`src/rtl/chan_550_ser_di_ctrl.sv`:
```
// Serial-programming sequencer: turns a toggle-qualified command word into an
// MSB-first 3-wire transfer (sclk / sdata / one-hot latch enable) to one of four devices.
module chan_550_ser_di_ctrl #(
  parameter int DATA_W    = 24,
  parameter int CLK_DIV   = 4,
  parameter int LE_CYCLES = 2
) (
  input  logic        user_clk,
  input  logic        user_rst_n,
  input  logic [31:0] reg_data,
  output logic        sclk,
  output logic        sdata,
  output logic [3:0]  le,
  output logic [31:0] status_word
);

  localparam int SW = DATA_W + 3;
  localparam logic [4:0]  LAST_BIT = 5'(DATA_W - 1);
  localparam logic [15:0] DIV_LAST = 16'(CLK_DIV - 1);
  localparam logic [15:0] LE_LAST  = 16'(LE_CYCLES - 1);

  localparam logic [2:0] S_IDLE  = 3'd0;
  localparam logic [2:0] S_LOAD  = 3'd1;
  localparam logic [2:0] S_LO    = 3'd2;
  localparam logic [2:0] S_HI    = 3'd3;
  localparam logic [2:0] S_LATCH = 3'd4;
  localparam logic [2:0] S_GAP   = 3'd5;

  // Only the toggle, select and payload bits are carried through the two stages.
  logic [SW-1:0]     stage_a;
  logic [SW-1:0]     stage_b;
  logic              tog_ack;
  logic [DATA_W+1:0] pend_word;
  logic              pending;
  logic              overrun;
  logic [1:0]        cur_sel;
  logic [DATA_W-1:0] shreg;
  logic [DATA_W-1:0] shreg_sh;
  logic [4:0]        bit_cnt;
  logic [15:0]       tmr;
  logic [15:0]       done_cnt;
  logic [2:0]        state;
  logic [2:0]        state_next;
  logic              accept;
  logic              tmr_end;
  logic [DATA_W+1:0] in_word;
  logic              unused_bits;

  assign unused_bits = ^reg_data;
  assign accept   = (stage_a[SW-1] == stage_b[SW-1]) && (stage_b[SW-1] != tog_ack);
  assign in_word  = stage_b[SW-2:0];
  assign shreg_sh = shreg << 1;

  always_comb begin
    tmr_end = 1'b0;
    case (state)
      S_LO, S_HI: tmr_end = (tmr == DIV_LAST);
      S_LATCH:    tmr_end = (tmr == LE_LAST);
      default:    tmr_end = 1'b0;
    endcase
  end

  always_comb begin
    state_next = state;
    case (state)
      S_IDLE:  if (pending || accept) state_next = S_LOAD;
      S_LOAD:  state_next = S_LO;
      S_LO:    if (tmr_end) state_next = S_HI;
      S_HI:    if (tmr_end) state_next = (bit_cnt == 5'd0) ? S_LATCH : S_LO;
      S_LATCH: if (tmr_end) state_next = S_GAP;
      S_GAP:   state_next = S_IDLE;
      default: state_next = S_IDLE;
    endcase
  end

  always_ff @(posedge user_clk or negedge user_rst_n) begin
    if (!user_rst_n) begin
      stage_a   <= '0;
      stage_b   <= '0;
      tog_ack   <= 1'b0;
      pend_word <= '0;
      pending   <= 1'b0;
      overrun   <= 1'b0;
      cur_sel   <= 2'd0;
      shreg     <= '0;
      bit_cnt   <= 5'd0;
      tmr       <= 16'd0;
      done_cnt  <= 16'd0;
      state     <= S_IDLE;
      sclk      <= 1'b0;
      sdata     <= 1'b0;
      le        <= 4'd0;
    end else begin
      stage_a <= {reg_data[31], reg_data[29:28], reg_data[DATA_W-1:0]};
      stage_b <= stage_a;
      state   <= state_next;
      tmr     <= (state_next != state) ? 16'd0 : tmr + 16'd1;

      if (accept) tog_ack <= stage_b[SW-1];

      // A freed pending slot can take a request arriving on the same IDLE cycle.
      if (state == S_IDLE) begin
        if (pending) begin
          {cur_sel, shreg} <= pend_word;
          pending          <= accept;
          if (accept) pend_word <= in_word;
        end else if (accept) begin
          {cur_sel, shreg} <= in_word;
        end
      end else if (accept) begin
        if (pending) begin
          overrun <= 1'b1;
        end else begin
          pending   <= 1'b1;
          pend_word <= in_word;
        end
      end

      if (state == S_LOAD) begin
        sdata   <= shreg[DATA_W-1];
        bit_cnt <= LAST_BIT;
      end
      if (state == S_HI && tmr_end && bit_cnt != 5'd0) begin
        shreg   <= shreg_sh;
        sdata   <= shreg_sh[DATA_W-1];
        bit_cnt <= bit_cnt - 5'd1;
      end
      if (state_next == S_GAP) sdata <= 1'b0;

      // Outputs are registered from the next state so they line up with the state register.
      sclk <= (state_next == S_HI);
      le   <= (state_next == S_LATCH) ? 4'(4'b0001 << cur_sel) : 4'd0;

      if (state == S_GAP) done_cnt <= done_cnt + 16'd1;
    end
  end

  assign status_word = {done_cnt, 13'd0, overrun, pending, (state != S_IDLE)};

endmodule
```
`config.mk`:
```
export PLATFORM = ihp-sg13g2
export DESIGN_NAME = chan_550_ser_di_ctrl
export DESIGN_NICKNAME = d
export VERILOG_FILES = /design/src/rtl/chan_550_ser_di_ctrl.sv
export SDC_FILE = /design/constraint.sdc
export NUM_CORES = 1
export LEC_CHECK = 0
export ABC_AREA = 1
export BUFFER_PORTS_ARGS = -buffer_cell sg13g2_buf_2
export CAP_MARGIN = 15
export CORE_MARGIN = 20
export CORE_UTILIZATION = 53
export CTS_BUF_LIST = sg13g2_buf_4
export DETAILED_ROUTE_END_ITERATION = 16
export MAX_ROUTING_LAYER = Metal4
export PLACE_DENSITY = 0.76
export SYNTH_ARGS = -nofsm -noshare
export SYNTH_HDL_FRONTEND = slang
export SYNTH_SLANG_ARGS = --single-unit
```
`constraint.sdc`:
```
create_clock -name user_clk -period 3.9 [get_ports user_clk]
set_clock_uncertainty 0.1 [all_clocks]
set_input_delay 0.39 -clock user_clk [delete_from_list [all_inputs] [get_ports user_clk]]
set_output_delay 0.39 -clock user_clk [all_outputs]
set_load 0.02 [all_outputs]
```
==> flow_metrics.tcl, run 1 <==
set metrics [dict create \
    status "finished, violations left" \
    violations "max-fanout violations" \
    viasPerCell 5.82 \
    core.rowCount 37 \
    metal2_length_microns 10100 \
    p_switching_uw 912 \
    cts_made_buffers 49 \
    ant_nets 0 \
    clkTransAtPathRegs_ps 40 \
    fmax_mhz 503 \
    crit_type "register to register" \
    cts_tree "built" \
    worst_ep_required_time_ps 4040 \
    rsz0062_at_grt "false" \
    yosysMostFrequentCell "dfrbpq_1" \
    cpPeakStageDelay_ps 250 \
    finalCriticalPeriod_ps 1990 \
    ctsResizeCount 0 \
    netlist.area_leader.share_pct 67.3 \
    intPower_mw 3.25 \
    worstSkewPairLatency_ps 380 \
    htreeDepth 5 \
    busiest_layer "Metal2" \
    gr-usage-all-layers_pct 9.67 \
    cp_max_fo 8 \
    clockBufferDepth 3 \
    dp_cells 674 \
    p_sw_share_pct 21.9 \
    numClockSinks 155 \
    grt_use_metal3_pct 9.50 \
    wire_per_inst_microns 23.1 \
    fanout_violations 1 \
    cts-root-buf "buf_4" \
    route.metal3.wl_microns 6680 \
    critPathCaptureType "register" \
    die_x_microns 186 \
    drt_iter0_markers 218 \
    antenna_cells 0 \
    synth_cell_types 31 \
    max_cap_violations 0 \
    crit_chain "inv_1 -> nor3_2 -> nor2_1 -> nor2_1 -> nand2_1 -> inv_2 -> nand3_1 -> nand2_2 -> nor2_1 -> a21oi_1 -> inv_2 -> buf_1 -> nor3_1" \
    p_comb_share_pct 15.7 \
    grt_pass1_vias 4502 \
    cts_setup_buffers 0 \
    drive_gt1_share_pct 16.2 \
    hold_viol_final 0 \
    core_area_sq_um 20300 \
    finalNetCount 786 \
    tightest_slew_ps 288 \
    dr.pass1.iters 4 \
    wl_metal4_microns 662 \
    crit_slowest_cell "dfrbpq_1" \
    grt-ovfl-total 0 \
    grt_pass1_wl_microns 28200 \
    hold_class "register to register" \
    synth_area_sq_um 11300 \
    ys_warn_count 1 \
    final-max-slew-violation-count 0 \
    grt_max_degree 17 \
    clock_power_share_pct 20.1 \
    netlist_instances 599 \
    synth_top_cell_by_area "dfrbpq_1" \
    final-setup-viol-count 0 \
    yosys-top-cells-area "dfrbpq_1, o21ai_1, nand2_1" \
    start_kind "register" \
    place_area_sq_um 11900 \
    ys_dominant_reg_cell "dfrbpq_1" \
    drt_wl_total_microns 17400 \
    postCtsHoldBufs 27 \
    path_common_cell "nor2_1" \
    io_pins 72 \
    portBuffers 53 \
    post-route-period-util_pct 51.0 \
    avgSynthCellArea_sq_um 18.8 \
    via_count 4395 \
    power.leakage_nw 534 \
    nFillCells 981 \
    area_delta_synth_final_pct 15.8 \
    die_h_microns 186 \
    p_per_area_nw_per_um2 319 \
    tapCellCount 0 \
    crit_arrival_ps 2120 \
    drc 0 \
    finalInstanceArea_sq_um 13100 \
    grtUsagemetal2_pct 19.6 \
    metal4_usage_pct 0 \
    place_hpwl_microns 12100 \
    start_util_pct 55.4 \
    ir_drop_mv 6.05 \
    maxSlewHeadroom_pct 88.5 \
    antenna_found_initial 0 \
    yosys_register_bits 155 \
    instances_no_fill 755 \
    ys_seq_area_share_pct 67.3 \
    fin_tns_setup_ps 0 \
    gp_congestion 0.612 \
    die_area_sq_um 34500 \
    synthTopCellsByCount "dfrbpq_1, inv_1, o21ai_1" \
    seq_power_share_pct 64.3 \
]
[kinds of logic after synthesis]
group,after synthesis,share of synthesized area (%)
simple gates,178,13.2
flops,155,67.3
buf+inv,131,7.37
compound gates,118,9.95
xor+xnor,15,1.93
mux,1,0.161
other cells,1,0.0644
[sequential cells by signal, summed over array words and instances (netlist names), 2 cells and up]
register,flops
stage_a,27
stage_b,27
pend_word,26
shreg,24
done_cnt,16
tmr,16
bit_cnt,5
le,4
state,3
cur_sel,2
[stage by stage]
step / hold slack (ps) / total power [mW] / utilization (%) / worst slack, ps
3_3_place_gp: 84.0 / 3.28 / 58.4 / 2010
5_1_grt: 93.8 / 4.36 / 64.2 / 1690
6_report: 89.9 / 4.17 / 64.2 / 1910
3_5_place_dp: 84.2 / 3.32 / 58.4 / 1990
2_1_floorplan: 83.6 / 3.13 / - / 2360
4_1_cts: 93.7 / 4.17 / 64.2 / 1940
[layout by cell type, fill, tap and decap left out]
cell             n
buf_2           54
nor3_1          22
and2_1           3
tielo           13
nor2_2           3
nand3_1         12
buf_4           49
nand2_2          6
a21oi_1          7
a221oi_1         1
or2_1            1
dfrbpq_1       155
inv_8            1
xnor2_1         12
buf_1           45
nand4_1          5
nor4_1           2
nor3_2           5
nor2b_2          1
xor2_1           3
mux2_1           1
a22oi_1         24
o21ai_1         85
dlygate4sd3_1   27
inv_2            3
inv_1           96
nand2_1         70
nand2b_1         4
nor2b_1          5
nor2_1          39
a21o_1           1
[worst max-delay path, delay by kind of cell, from the launching register on]
kind	cells	cell delay, ps
DFF	1	250
AOI/OAI and AO/OA	1	140
and+or+nand+nor	8	960
buffers and inverters	4	390
[power by group through the flow]
stage	sequential, mW	clock, mW	combinational (mW)
final	2.68	0.836	0.653
after detailed placement	2.70	0	0.622
after global routing	2.70	0.918	0.744
after global placement	2.69	0	0.592
after CTS	2.68	0.847	0.647
after floorplan	2.67	0	0.462
[per-layer routing]
metal   vias to the layer above  share of wire (%)
Metal5                        -                  0
Metal4                        0                3.8
Metal3                      116                 38
Metal2                     1948                 58
Metal1                     2331                  -
[worst paths after layout]
check	start	end	slack, ps	depth (start not counted)
max	state[2]	tmr[7]	1910	13
max in group asynchronous	user_rst_n	pend_word[13]	2430	6
min in group asynchronous	user_rst_n	le[3]	150	1
min reg2reg	stage_a[1]	stage_b[1]	90	0
min	stage_a[1]	stage_b[1]	90	0
max reg2reg	state[2]	tmr[7]	1910	13
[layout make-up]
class                      count  area, sq um  share of cell area, %
inverter                      95          535                   4.10
timing repair buffer         126         1260                   9.62
tie                           13         94.3                  0.722
clock inverter                 5         27.2                  0.208
clock buffer                  49          711                   5.44
sequential                   155         7590                   58.1
multi-input combinational    312         2840                   21.8
Note: power is estimated with default switching activity, not from simulation.
==> run 2: changes to the inputs <==
--- a/config.mk
+++ b/config.mk
@@ -13,7 +13,7 @@
 export CTS_BUF_LIST = sg13g2_buf_4
 export DETAILED_ROUTE_END_ITERATION = 16
 export MAX_ROUTING_LAYER = Metal4
-export PLACE_DENSITY = 0.76
+export PLACE_DENSITY = 0.79
 export SYNTH_ARGS = -nofsm -noshare
 export SYNTH_HDL_FRONTEND = slang
 export SYNTH_SLANG_ARGS = --single-unit
==> constraint.sdc (replaced) <==
create_clock -name user_clk -period 1.7 [get_ports user_clk]
set_clock_uncertainty 0.1 [all_clocks]
set_input_delay 0.17 -clock user_clk [delete_from_list [all_inputs] [get_ports user_clk]]
set_output_delay 0.17 -clock user_clk [all_outputs]
set_load 0.02 [all_outputs]
==> run 2 against run 1 <==
The flow still finishes with violations (max-fanout violations). Utilization up 1.8 points. Sequential power increased by 130%. Combinational power increased by 150%. Clock power is 130% higher. First-iteration DRC count is 6.9% higher. Largest power group unchanged. Design area increased by 2.8%. Sequential share of layout area fell by 1.5 points. Critical path depth is 1 lower. Routed wire length grew 3.6%.
==> flow_metrics.tcl, run 2 (synthesis gave the netlist of run 1 again) <==
set metrics [dict create \
    ir_drop_mv 7.91 \
    nFillCells 922 \
    p_total_mw 9.70 \
    numClockSinks 155 \
    final_cell_mix "dfrbpq_1, inv_1, o21ai_1" \
    finalNetCount 820 \
    clkTransAtPathRegs_ps 40 \
    htreeDepth 5 \
    reg.largest.list "stage_a (27), stage_b (27), pend_word (26)" \
    violations "max-fanout violations" \
    final_common_cell "dfrbpq_1" \
    cts_made_buffers 49 \
    hold_viol_final 0 \
    die_x_microns 186 \
    hold_class "register to register" \
    start_kind "register" \
    critPathCaptureType "register" \
    critPathTopFamily "simple AND/OR/NAND/NOR gates" \
    area_delta_synth_final_pct 19.1 \
    maxSlewHeadroom_pct 90.9 \
    fanout_violations 1 \
    finalCriticalPeriod_ps 1600 \
    clockBufferDepth 3 \
    place_hpwl_microns 12500 \
    crit_type "register to register" \
    drt_iter0_markers 233 \
    instances_no_fill 789 \
    ant_nets 0 \
    post-route-period-util_pct 94.1 \
    power.leakage_nw 526 \
    start_util_pct 55.4 \
    worstSkewPairLatency_ps 390 \
    gr-usage-all-layers_pct 9.81 \
    worst_ep_required_time_ps 1840 \
    tightest_slew_ps 229 \
    core_area_sq_um 20300 \
    crit_arrival_ps 1740 \
    cp_max_fo 8 \
    crit_chain "nor4_1 -> nor2b_1 -> nand2_2 -> inv_2 -> nand3_1 -> buf_4 -> nand2_2 -> nor2_1 -> a21oi_2 -> inv_2 -> buf_2 -> nor3_1" \
    grt-ovfl-total 0 \
    cpPeakStageDelay_ps 190 \
    drc 0 \
    cp_num_buf_inv 4 \
    drive_gt1_share_pct 18.0 \
    die_area_sq_um 34500 \
    final_util_pct 66.0 \
    drt_wl_total_microns 18000 \
    p_per_area_nw_per_um2 722 \
    rsz0062_at_grt "true" \
    grt_pass1_vias 4653 \
    io_pins 72 \
    worst_hold_slack_ps 88.8 \
    final-max-slew-violation-count 0 \
    antenna_cells 0 \
    final-setup-viol-count 0 \
    seqCellArea_sq_um 7600 \
    status "finished, violations left" \
    dp_cells 695 \
    via_count 4595 \
    grt_pass1_wl_microns 28800 \
    portBuffers 53 \
    antenna_found_initial 0 \
    grt_max_degree 17 \
    max_cap_violations 0 \
    cts-root-buf "buf_4" \
    crit_slowest_cell "dfrbpq_1" \
    tapCellCount 0 \
    core.rowCount 37 \
    viasPerCell 5.82 \
    die_h_microns 186 \
    wire_per_inst_microns 22.9 \
    gp_congestion 0.607 \
    cts_tree "built" \
    fmax_mhz 625 \
    multi_input_area_sq_um 2870 \
    dr.pass1.iters 5 \
]
run 2: cell count changes in the layout (fill, tap and decap cells not counted), moves of 2 or more:
cell	change
buf_1	+23
buf_2	+5
dfrbpq_1	-4
dfrbpq_2	+4
buf_8	+3
buf_4	+2
inv_1	-2
inv_2	+2
run 2: area by class of cell:
class / count / area share (%)
Sequential cell: 155 / 56.6
Multi-Input combinational cell: 312 / 21.4
Timing Repair Buffer: 160 / 11.8
Clock buffer: 49 / 5.30
Inverter: 95 / 4.01
Tie cell: 13 / 0.703
Clock inverter: 5 / 0.203
run 2: final timing paths:
check / startpoint / cells past startpoint / to / slack, ps
setup / recovery: tmr[15] / 12 / tmr[13] / 100
hold / removal: stage_a[19] / 0 / stage_b[19] / 90
setup reg to reg: tmr[15] / 12 / tmr[13] / 100
hold reg to reg: stage_a[19] / 0 / stage_b[19] / 90
max in group asynchronous: user_rst_n / 4 / stage_b[15] / 680
min in group asynchronous: user_rst_n / 2 / tmr[15] / 310
run 2: worst reg2reg max path, stage delays in order (launching register included):
cell and delay, ps:
dfrbpq_1 190, nor4_1 180, nor2b_1 160, nand2_2 90
inv_2 50, nand3_1 90, buf_4 110, nand2_2 40
nor2_1 70, a21oi_2 110, inv_2 40, buf_2 120
nor3_1 100
run 2: where the power goes:
group	internal, mW	switching, mW	total (mW)
clock network	1.06	0.874	1.93
registers	5.88	0.288	6.17
logic	0.606	0.993	1.60
run 2: metal layers:
layer,up-vias,part of all wire [%],GRT usage [%],wire [microns]
Metal3,140,38,9.68,6810
Metal5,-,0,-,0
Metal2,2037,58,19.4,10500
Metal1,2418,-,-,-
Metal4,0,4.2,0.445,758
run 2: metrics by stage:
| step | instance area, sq um | setup TNS, ps | setup slack, ps |
|---|---|---|---|
| 2_1_floorplan | 11400 | 0 | 163 |
| 3_3_place_gp | 12100 | 0 | 105 |
| 3_5_place_dp | 12100 | -65.4 | -17.3 |
| 4_1_cts | 13300 | 0 | 18.4 |
| 5_1_grt | 13400 | -590 | -71.2 |
| 6_report | 13400 | 0 | 101 |
run 2: what timing repair did:
action | CTS | global route
gates resized for setup | 0 | 11
pin swaps | 0 | 7
endpoints found under the hold margin | 29 | 0
setup buffers | 2 | 10
hold buffers | 28 | 0
endpoints found under the setup margin | 29 | 39
==> run 3: changes to the inputs <==
==> constraint.sdc (replaced) <==
create_clock -name user_clk -period 1.3 [get_ports user_clk]
set_clock_uncertainty 0.1 [all_clocks]
set_input_delay 0.13 -clock user_clk [delete_from_list [all_inputs] [get_ports user_clk]]
set_output_delay 0.13 -clock user_clk [all_outputs]
set_load 0.02 [all_outputs]
==> run 3 against run 2 <==
The run ends with max-fanout violations, negative setup slack unresolved. Maximum frequency grew 6.8%. Routed wire length grew 22%. Utilization grew 6.8 points. Sequential share of layout area shrank 5.2 points. Worst hold slack lost 8.7 ps. Global-route usage grew 2.4 points. Critical path type unchanged.
==> flow_metrics.tcl, run 3 (synthesis gave the netlist of run 1 again) <==
set metrics [dict create \
    status "finished, violations left" \
    violations "max-fanout violations, negative setup slack" \
    cpPeakStageDelay_ps 200 \
    die_area_sq_um 34500 \
    core_area_sq_um 20300 \
    grt_max_degree 17 \
    fmax_mhz 668 \
    numClockSinks 155 \
    drt_wl_total_microns 22000 \
    worst_ep_required_time_ps 1460 \
    grt_pass1_wl_microns 35500 \
    setup_slack_ps -197 \
    gp_congestion 0.611 \
    core.rowCount 37 \
    final-max-slew-violation-count 0 \
    start_kind "register" \
    clockBufferDepth 3 \
    die_x_microns 186 \
    fanout_violations 1 \
    htreeDepth 5 \
    cp.depth 9 \
    cp_max_fo 4 \
    antenna_found_initial 0 \
    final-setup-viol-count 80 \
    final_common_cell "dfrbpq_1" \
    portBuffers 53 \
    viasPerCell 5.98 \
    final_cell_mix "dfrbpq_1, inv_1, buf_1" \
    grt_pass1_vias 5300 \
    crit_type "register to register" \
    crit_arrival_ps 1650 \
    path_common_cell "nor3_2" \
    worst_hold_slack_ps 80.1 \
    dp_cells 756 \
    max_cap_violations 0 \
    power.leakage_nw 481 \
    tapCellCount 0 \
    antenna_cells 0 \
    cp_num_buf_inv 0 \
    die_h_microns 186 \
    cts_made_buffers 49 \
    post-route-period-util_pct 115 \
    grt-ovfl-total 0 \
    dr.pass1.iters 4 \
    cp-endpoint "tmr[15]" \
    drt_iter0_markers 341 \
    tightest_slew_ps 227 \
    gr-usage-all-layers_pct 12.2 \
    ir_drop_mv 30.4 \
    p_per_area_nw_per_um2 950 \
    wire_per_inst_microns 25.7 \
    start_util_pct 55.4 \
    area_delta_synth_final_pct 31.4 \
    via_count 5127 \
    cts_tree "built" \
    io_pins 72 \
    instances_no_fill 857 \
    worstSkewPairLatency_ps 390 \
    finalCriticalPeriod_ps 1500 \
    r2r_end "tmr[15]" \
    p_total_mw 14.1 \
    clkTransAtPathRegs_ps 40 \
    r2r_slack_ps -200 \
    worst_r2r_path_depth 9 \
    reg.largest.list "stage_a (27), stage_b (27), pend_word (26)" \
    cts-root-buf "buf_4" \
    r2r-start "tmr[0]" \
    ant_nets 0 \
    critPathCaptureType "register" \
    drc 0 \
    finalNetCount 886 \
    critPathTopFamily "simple AND/OR/NAND/NOR gates" \
    hold_viol_final 0 \
    rsz0062_at_grt "true" \
    crit_slowest_cell "dfrbpq_2" \
    crit_path_start "tmr[0]" \
    drive_gt1_share_pct 29.6 \
    maxSlewHeadroom_pct 91.0 \
    place_hpwl_microns 13900 \
    crit_chain "nand2_2 -> nor3_2 -> nand4_1 -> nor3_2 -> nand4_1 -> nor3_2 -> nand2_2 -> nand2b_1 -> nor2b_1" \
    hold_class "register to register" \
]
[run 3: changes by cell type in the layout (fill, tap and decap cells not counted), moves of 6 or more]
cell,before,now
nand2_1,69,40
buf_16,0,8
buf_8,3,16
nor2_2,3,11
nor2_1,39,31
buf_2,59,79
dfrbpq_2,4,10
nor3_2,6,23
buf_1,68,89
nand2_2,7,36
dfrbpq_1,151,145
nor3_1,21,4
[run 3: how the worst min path moves through the flow]
stage                 from     endpoint  slack [ps]  depth (start not counted)
2_1_floorplan  reg_data[0]   stage_a[0]          60                          0
3_3_place_gp    stage_a[2]   stage_b[2]          80                          0
3_5_place_dp   stage_a[14]  stage_b[14]          80                          0
4_1_cts         stage_a[0]   stage_b[0]          90                          0
5_1_grt        reg_data[7]   stage_a[7]          70                          2
6_report        stage_a[5]   stage_b[5]          80                          0
[run 3: area by class of cell]
| type | instances | area [sq um] |
|---|---|---|
| sequential | 155 | 7610 |
| fill | 767 | 5530 |
| multi-input combinational | 312 | 3140 |
| timing repair buffer | 226 | 2650 |
| clock buffer | 49 | 711 |
| inverter | 95 | 570 |
| tie | 13 | 94.3 |
| clock inverter | 7 | 38.1 |
[run 3: power breakdown]
part / switching (mW) / internal (mW)
clock network: 1.19 / 1.39
logic: 1.81 / 1.57
registers: 0.412 / 7.70
[run 3: stage by stage]
step / instance area [sq um] / util (%) / TNS, ps / setup slack (ps)
after CTS: 14800 / 72.5 / -4700 / -162
after global placement: 12900 / 63.3 / -2360 / -108
after detailed placement: 12900 / 63.3 / -7940 / -152
final: 14800 / 72.8 / -6480 / -197
after global routing: 14800 / 72.8 / -14700 / -333
after floorplan: 11500 / - / -2040 / -222
[run 3: per-layer routing]
metal,wire (microns),global-route usage [%],share of wire (%),vias up
Metal1,-,-,-,2541
Metal2,12500,24.4,57,2348
Metal3,8150,11.7,37,238
Metal4,1350,0.851,6.1,0
Metal5,0,-,0,-
[run 3: timing repair]
item,4_1_cts,5_1_grt
gates resized for setup,89,14
hold buffers,28,0
setup buffers,19,11
pin swaps,14,15
hold endpoints to repair,34,0
endpoints found under the setup margin,82,90
